==> config.mk <==
export PLATFORM = ihp-sg13g2
export DESIGN_NAME = gshare_branch_pred
export DESIGN_NICKNAME = d
export VERILOG_FILES = /design/src/rtl/gshare_branch_pred_pkg.sv /design/src/rtl/gshare_branch_pred_entry_update.sv /design/src/rtl/gshare_branch_pred.sv
export SDC_FILE = /design/constraint.sdc
export NUM_CORES = 2
export LEC_CHECK = 0
export ABC_AREA = 1
export BUFFER_PORTS_ARGS = -buffer_cell sg13g2_buf_4
export CAP_MARGIN = 20
export CORE_MARGIN = 20
export CORE_UTILIZATION = 40
export DETAILED_ROUTE_END_ITERATION = 8
export PLACE_DENSITY = 0.66
export SKIP_CTS_REPAIR_TIMING = 1
export SYNTH_ARGS = -nofsm -noshare
export SYNTH_HDL_FRONTEND = slang
export SYNTH_SLANG_ARGS = --single-unit
==> constraint.sdc <==
create_clock -name clk -period 2.6 [get_ports clk]
set_input_delay 0 -clock clk [delete_from_list [all_inputs] [get_ports clk]]
set_output_delay 0 -clock clk [all_outputs]
set_load 0.05 [all_outputs]
==> src/rtl/gshare_branch_pred_pkg.sv <==
// Shared front-end constants and branch-predictor bus payloads.
package gshare_branch_pred_pkg;

    localparam int unsigned core_peval_width = 2;
    localparam int unsigned core_pc_width    = 32;
    localparam int unsigned core_hist_len    = 8;

    // Resolved-branch feedback as carried between execute and the predictor.
    typedef struct packed {
        logic                     valid;
        logic [core_pc_width-1:0] pc;
        logic [core_hist_len-1:0] hist;
        logic                     taken;
        logic                     mispred;
    } bp_fb_t;

    typedef struct packed {
        logic                     valid;
        logic                     taken;
        logic                     eval_alt;
        logic [core_hist_len-1:0] hist;
    } bp_rsp_t;

endpackage

==> src/rtl/gshare_branch_pred_entry_update.sv <==
// Next-state of one predictor entry: saturating direction and confidence counters.
module bp_entry_update #(
    parameter int unsigned ctr_width  = 2,
    parameter int unsigned conf_width = 3
) (
    input  logic [ctr_width-1:0]  ctr,
    input  logic [conf_width-1:0] conf,
    input  logic                  taken,
    output logic [ctr_width-1:0]  ctr_next_c,
    output logic [conf_width-1:0] conf_next_c
);

    always_comb begin
        ctr_next_c  = ctr;
        conf_next_c = conf;
        if (taken) begin
            if (ctr != '1) ctr_next_c = ctr + ctr_width'(1);
        end else begin
            if (ctr != '0) ctr_next_c = ctr - ctr_width'(1);
        end
        // Confidence tracks how often the old prediction was right; any miss clears it.
        if (ctr[ctr_width-1] == taken) begin
            if (conf != '1) conf_next_c = conf + conf_width'(1);
        end else begin
            conf_next_c = '0;
        end
    end

endmodule

==> src/rtl/gshare_branch_pred.sv <==
// Multi-port gshare direction predictor with confidence, history repair and init sweep.
module gshare_branch_pred
    import gshare_branch_pred_pkg::*;
#(
    parameter int unsigned port_cnt        = core_peval_width,
    parameter int unsigned pc_width        = core_pc_width,
    parameter int unsigned table_size      = 256,
    parameter int unsigned hist_len        = core_hist_len,
    parameter int unsigned ctr_width       = 2,
    parameter int unsigned conf_width      = 3,
    parameter int unsigned eval_alt_thresh = 4
) (
    input  logic                clk,
    input  logic                rst,
    input  logic                en,
    output logic                ready,
    input  logic                req_valid    [port_cnt],
    input  logic [pc_width-1:0] req_pc       [port_cnt],
    output logic                rsp_valid    [port_cnt],
    output logic                rsp_taken    [port_cnt],
    output logic                rsp_eval_alt [port_cnt],
    output logic [hist_len-1:0] rsp_hist     [port_cnt],
    input  logic                fb_valid,
    input  logic [pc_width-1:0] fb_pc,
    input  logic [hist_len-1:0] fb_hist,
    input  logic                fb_taken,
    input  logic                fb_mispred
);

    localparam int unsigned idx_w = $clog2(table_size);

    typedef logic [idx_w-1:0]      idx_t;
    typedef logic [ctr_width-1:0]  ctr_t;
    typedef logic [conf_width-1:0] conf_t;
    typedef logic [hist_len-1:0]   hist_t;
    typedef struct packed {
        ctr_t  ctr;
        conf_t conf;
    } entry_t;
    typedef enum logic {ST_INIT, ST_RUN} state_t;

    localparam ctr_t ctr_weak_nt = ctr_t'(2 ** (ctr_width - 1) - 1);

    if (table_size < 4 || (table_size & (table_size - 1)) != 0) begin : g_bad_table_size
        $error("table_size must be a power of two and at least 4");
    end
    if (hist_len < 2 || hist_len > idx_w) begin : g_bad_hist_len
        $error("hist_len must be between 2 and log2(table_size)");
    end
    if (ctr_width < 2) begin : g_bad_ctr_width
        $error("ctr_width must be at least 2");
    end
    if (eval_alt_thresh > 2 ** conf_width - 1) begin : g_bad_thresh
        $error("eval_alt_thresh exceeds the confidence counter range");
    end

    entry_t bp_table [table_size];
    state_t state;
    idx_t   init_idx;
    hist_t  ghr;

    entry_t rd_entry [port_cnt];
    logic   pred     [port_cnt];
    logic   alt      [port_cnt];
    hist_t  ghr_spec;
    idx_t   fb_idx;
    entry_t fb_entry;
    ctr_t   upd_ctr;
    conf_t  upd_conf;
    logic   run_active;
    logic   wr_en;
    idx_t   wr_idx;
    entry_t wr_data;
    logic   unused_bits;

    assign run_active = (state == ST_RUN) && en;

    // Lookups share the current GHR; valid ports shift predictions in, port 0 first.
    always_comb begin
        ghr_spec = ghr;
        for (int i = 0; i < port_cnt; i++) begin
            rd_entry[i] = bp_table[req_pc[i][idx_w+1:2] ^ idx_t'(ghr)];
            pred[i]     = rd_entry[i].ctr[ctr_width-1];
            alt[i]      = rd_entry[i].conf < conf_t'(eval_alt_thresh);
            if (req_valid[i]) ghr_spec = {ghr_spec[hist_len-2:0], pred[i]};
        end
    end

    assign fb_idx   = fb_pc[idx_w+1:2] ^ idx_t'(fb_hist);
    assign fb_entry = bp_table[fb_idx];

    bp_entry_update #(
        .ctr_width  (ctr_width),
        .conf_width (conf_width)
    ) u_entry_update (
        .ctr         (fb_entry.ctr),
        .conf        (fb_entry.conf),
        .taken       (fb_taken),
        .ctr_next_c  (upd_ctr),
        .conf_next_c (upd_conf)
    );

    // Single write port: init sweep owns it in INIT, feedback in RUN.
    always_comb begin
        wr_en   = 1'b0;
        wr_idx  = init_idx;
        wr_data = '{ctr: ctr_weak_nt, conf: '0};
        if (!rst) begin
            if (state == ST_INIT) begin
                wr_en = 1'b1;
            end else if (run_active && fb_valid) begin
                wr_en   = 1'b1;
                wr_idx  = fb_idx;
                wr_data = '{ctr: upd_ctr, conf: upd_conf};
            end
        end
    end

    always_ff @(posedge clk) begin
        if (wr_en) bp_table[wr_idx] <= wr_data;
    end

    always_ff @(posedge clk) begin
        if (rst) begin
            state    <= ST_INIT;
            init_idx <= '0;
            ghr      <= '0;
            ready    <= 1'b0;
            for (int i = 0; i < port_cnt; i++) begin
                rsp_valid[i]    <= 1'b0;
                rsp_taken[i]    <= 1'b0;
                rsp_eval_alt[i] <= 1'b0;
                rsp_hist[i]     <= '0;
            end
        end else begin
            case (state)
                ST_INIT: begin
                    init_idx <= init_idx + idx_t'(1);
                    for (int i = 0; i < port_cnt; i++) rsp_valid[i] <= 1'b0;
                    if (init_idx == idx_t'(table_size - 1)) begin
                        state <= ST_RUN;
                        ready <= 1'b1;
                    end
                end
                default: begin
                    if (en) begin
                        for (int i = 0; i < port_cnt; i++) begin
                            rsp_valid[i]    <= req_valid[i];
                            rsp_taken[i]    <= pred[i];
                            rsp_eval_alt[i] <= alt[i];
                            rsp_hist[i]     <= ghr;
                        end
                        // Repair wins over the speculative shift.
                        if (fb_valid && fb_mispred) ghr <= {fb_hist[hist_len-2:0], fb_taken};
                        else                        ghr <= ghr_spec;
                    end else begin
                        for (int i = 0; i < port_cnt; i++) rsp_valid[i] <= 1'b0;
                    end
                end
            endcase
        end
    end

    // PC bits outside the index window and the low counter bits are intentionally unused.
    always_comb begin
        unused_bits = ^fb_pc;
        for (int i = 0; i < port_cnt; i++) begin
            unused_bits = unused_bits ^ (^req_pc[i]) ^ (^rd_entry[i]);
        end
    end

endmodule

After elaboration in Yosys (flattened, before gate mapping)
Memory sizes are Yosys's and may differ from the RTL's.
Index checks and enable logic that the tools add are counted.

storage, ports and cells
  bits in writable memories = 1,280
  input bits = 112
  memories kept = 1
  register bits = 32
  output and inout port bits = 23

memory list
  name      depth  bits a word  read ports  clocked after Yosys merged registers in  wr ports  line                      RTL
  bp_table  256    5            3           0                                        1         gshare_branch_pred.sv:57  entry_t bp_table [table_size];

operators by class
  reductions and logical operators = 9
  bitwise logic cells = 5
  equal/unequal tests = 4
  add/sub/neg operators = 4
  muxes and demuxes = 21
  magnitude comparators = 2

operator list
  cell                 count
  $mux 8               6
  $xor 8x8->8          3
  $mux 5               3
  $add 8x1->8 const B  1
  $eq 8x8->1 const B   1
  $mux 1               7
  $lt 3x3->1 const B   2
  $mux 2               3
  $mux 3               2
  $reduce_and 2->1     2
  $add 3x1->3 const B  1
  $logic_and 1x1->1    3
  $ne 3x3->1 const B   1
  $reduce_and 3->1     1
  $reduce_bool 3->1    1
  $reduce_or 3->1      1
  $add 2x1->2 const B  1
  $ne 2x2->1 const B   1
  $not 1->1            2
  $reduce_bool 2->1    1
  $sub 2x1->2 const B  1
  $eq 1x1->1           1

Logic depth before layout (Yosys ltp)
An unclocked memory read counts as a cell.

  depth after elaboration = 8
  gate-level depth with buffers = 27

Cells and area by module
Synthesis repeated with hierarchy kept, for this count alone.

second synthesis, totals
  cell total of the unflattened synthesis = 9,868
  area total of the unflattened synthesis = 144,560.8 µm²

by module, submodules not included
  module              cells each  area each (µm²)  times used
  gshare_branch_pred  9,852       144,423.0        1
  bp_entry_update     16          137.9            1

Worst setup path after synthesis
Ideal clock, no wire load.

  path type = input to register
  start point = input fb_pc[4]
  end point = memory bp_table[240][3] in the netlist's numbering
  path slack = 787 ps
  cell stages on the path = 26
  arrival time = 1,696 ps
  setup time = 116 ps
  path through = inv_2 > nand2_2 > nand2_2 > buf_8 > inv_8 > buf_16 > buf_16 > buf_16 > buf_16 > buf_16 > buf_16 > o21ai_1 > nand3_1 > nand3_1 > nand3_1 > and2_1 > o21ai_1 > a21oi_2 > a22oi_1 > nand2_2 > nand2_2 > buf_8 > buf_16 > buf_16 > nand2_2 > nand2_2

between the ends
  longest elaborated chain between the ends = 8
  elaborated cells on any way between the ends = 15

RTL lines
  what                                       line                                                                          RTL
  from (decl)                                gshare_branch_pred.sv:24                                                      input logic [pc_width-1:0] fb_pc,
  $xor 8x8->8 (*)                            gshare_branch_pred.sv:89                                                      assign fb_idx = fb_pc[idx_w+1:2] ^ idx_t'(fb_hist);
  $mem_v2 256x5                              --
  $sub 2x1->2, or another cell as far along  gshare_branch_pred_entry_update.sv:19                                         if (ctr != '0) ctr_next_c = ctr - ctr_width'(1);
  $mux 2 (on tied branches)                  gshare_branch_pred_entry_update.sv:19, gshare_branch_pred_entry_update.sv:17
  $mux 2                                     gshare_branch_pred_entry_update.sv:16                                         if (taken) begin
  $mux 5                                     gshare_branch_pred.sv:111                                                     end else if (run_active && fb_valid) begin
  $mux 5                                     gshare_branch_pred.sv:109                                                     if (state == ST_INIT) begin
  $mux 5                                     gshare_branch_pred.sv:108                                                     if (!rst) begin
  to (decl)                                  gshare_branch_pred.sv:57

Mark *: on every way between the ends. The rest lies on a longest branch, timed or not.

Worst setup path after layout
  start point = input fb_hist[3]
  end point = memory bp_table[218][4] in the netlist's numbering

between the ends
  longest elaborated chain between the ends = 8
  elaborated cells on any way between the ends = 15

RTL lines
  what                                       line                                                                          RTL
  from (decl)                                gshare_branch_pred.sv:25                                                      input logic [hist_len-1:0] fb_hist,
  $xor 8x8->8 (*)                            gshare_branch_pred.sv:89
  $mem_v2 256x5                              --
  $sub 2x1->2, or another cell as far along  gshare_branch_pred_entry_update.sv:19
  $mux 2 (on tied branches)                  gshare_branch_pred_entry_update.sv:19, gshare_branch_pred_entry_update.sv:17
  $mux 2                                     gshare_branch_pred_entry_update.sv:16
  $mux 5                                     gshare_branch_pred.sv:111
  $mux 5                                     gshare_branch_pred.sv:109
  $mux 5                                     gshare_branch_pred.sv:108

Marks and branches as above.

==> run metrics <==
status finished with violations; failing checks max-fanout violations; relative slew slack 75.8%; Max Clk Rate 0.389 GHz; first-pass GRT wire length 586,000 µm; wire per inst 30.5 µm; vias per cell 5.98; slowest stage cell, crit path dlygate4sd3_1; hold depth 4; CP arrival 2880 ps; max-fanout violation count 2; antenna violations before repair 3; CP Capture Type flip-flop; width of the die 682 µm; R2R Path Start ghr[2]; dpl hpwl 317,000 µm; commonest non-fill, non-tap cell in the layout nand3_1; Leak 15,200 nW; Critical Path Fanout Max 8; final slew viol count 0; IO Port Bufs 62; die height 682 µm; GR Overflow Total 0; largest net degree at the start of global routing 17; Yosys reg bits 1,312; Metal3 wire len 188,000 µm; synthesis-to-finish area growth 11.7%; Tapcells 0; Reg2Reg Depth 19; WL Metal4 26,100 µm; YS warnings 1; synthesized cell area 165,000 µm²; initial core utilization 40.2%; maximum vdd drop 24,100 µV; Core Area 410,000 µm²; htree depth 5; Hold Path Origin en; Post-Syn Instances 10,938; CTS sink count 1,312; startpoint class of the critical path input port; Metal2 WL 187,000 µm; leading cell types in the layout, fill and taps excluded nand3_1, nand2_1, tiehi; Mapped Avg Cell Area 15.1 µm²; Max clock buf depth 4; Vias 79,079; Required @ worst endpoint 2920 ps; placer's final routability congestion estimate 0.546; actual slew at the worst max-slew pin 607 ps; Final min period 2570 ps; post-route cell area 184,000 µm²; io pins 135; RSZ-0062 raised after global routing yes; reg2reg end ghr[1]; total die area 464,000 µm²; Synth Flop Type dfrbpq_1; Core Rows 169; DR iter-0 viols 5,370; fraction of layout cells with a size suffix above 1 20.7%; vias in the first global route 76,944; # DRC 0; gr usage total 10.9%; Pwr Density 284 nW/µm²; CTS clk-pin slew, worst paths 30 ps; total power 52.3 mW; worst reg2reg setup slack 70 ps; final setup margin 31.5 ps; max cap viols 0; Final Util 44.9%; Clk Latency, worst-skew pair 460 ps; pre-CTS setup slack -544 ps; Worst Hold End rsp_valid[1]; CP peak stage delay 380 ps; final setup skew 25.1 ps; DRT antenna net count 0; hold slack 197 ps; Clock Root Buffer buf_16; nets 13,343; CP cell instances dlygate4sd3_1, buf_4, xor2_1, buf_8, inv_1, buf_8, buf_1, buf_1, nand3_1, and3_1, o21ai_1, buf_2, nand3_1, a22oi_1, buf_1, nand2_2, nand2_2, buf_8, buf_8, buf_1, a21oi_2; critical path type input port to flip-flop; Placed Area 173,000 µm²; TritonCTS buffer count 213; fin crit share 98.8%; drt total wl 404,000 µm; final hold vios 0; CTS tree built; drt pass-1 iters 5; Setup-failing EPs final 0; HP Class input port to flip-flop; Seq/Total Area, Yosys 39.0%; Yosys cell types 33
where the power goes:
| part | switching, mW | total (mW) | internal (mW) |
|---|---|---|---|
| Combinational | 3.49 | 5.74 | 2.25 |
| Sequential | 0.133 | 27.8 | 27.7 |
| Clock | 6.54 | 18.7 | 12.1 |
worst max-delay path by stage:
stage / start / end / slack [ps] / cells after the start
floorplan: fb_pc[4] / bp_table[240][3] / 790 / 26
CTS: ghr[1] / ghr[0] / -170 / 20
global placement: fb_pc[4] / bp_table[245][1] / -250 / 27
finish: fb_hist[3] / bp_table[218][4] / 30 / 21
global route: state / bp_table[188][1] / -10 / 15
detailed placement: fb_pc[4] / bp_table[7][1] / -540 / 29
cell families (layout without fill, tap and decap cells):
logic type | count (synthesis) | in the layout | share of synthesized area, %
AO/OA/AOI/OAI | 2500 | 2500 | 16.3
XOR/XNOR | 18 | 18 | 0.159
buffers and inverters | 2120 | 3104 | 18.8
flip-flops | 1312 | 1312 | 39.0
other | 1 | 1313 | 0.00441
AND/OR/NAND/NOR | 4987 | 4987 | 25.7
synth_stat cells, drive strengths merged (2+ instances only):
cell type	count	area share [%]
xor2	12	0.11
a21oi	1683	12
inv	849	2.9
nand2b	401	2.2
nor2b	14	0.077
nor3	26	0.15
nand3	1542	8.5
o21ai	792	4.4
buf	1271	16
dfrbpq	1312	39
a21o	9	0.069
and2	6	0.033
xnor2	6	0.053
nand2	1845	9.3
nor2	1108	5.1
a22oi	8	0.053
a221oi	8	0.071
nand3b	42	0.32
and3	2	0.015
routing by layer:
layer,global-route usage (%),part of all wire (%),vias up
Metal5,0.127,0.71,-
Metal4,0.584,6.5,169
Metal3,18.7,46,3003
Metal2,24.5,46,36088
Metal1,-,-,39819
area by class of cell:
class,instances,area [µm²]
Fill cell,24814,226000
Multi-Input combinational cell,7505,69500
Sequential cell,1312,64300
Timing Repair Buffer,2038,25900
Clock buffer,217,9840
Tie cell,1312,9520
Inverter,849,4710
Antenna cell,1,5.44
registers in the layout, summed over array words and instances (netlist names):
register / count
rsp_valid: 2
ghr: 8
state: 1
rsp_taken: 2
rsp_hist: 8
bp_table: 1280
ready: 1
rsp_eval_alt: 2
init_idx: 8
stage by stage:
| step | cells | setup TNS (ps) |
|---|---|---|
| after global placement | 12968 | -129380 |
| after detailed placement | 12977 | -303780 |
| after CTS | 13194 | -571 |
| after floorplan | 12249 | 0 |
| after global routing | 13234 | -30.0 |
| final | 13234 | 0 |
worst max-delay path: cells and delay by family:
family          cells  cell delay (ps)
xor+xnor            1              120
compound gates      3              480
buf+inv            12             1690
simple gates        5              570
(Power assumes the default switching activity.)
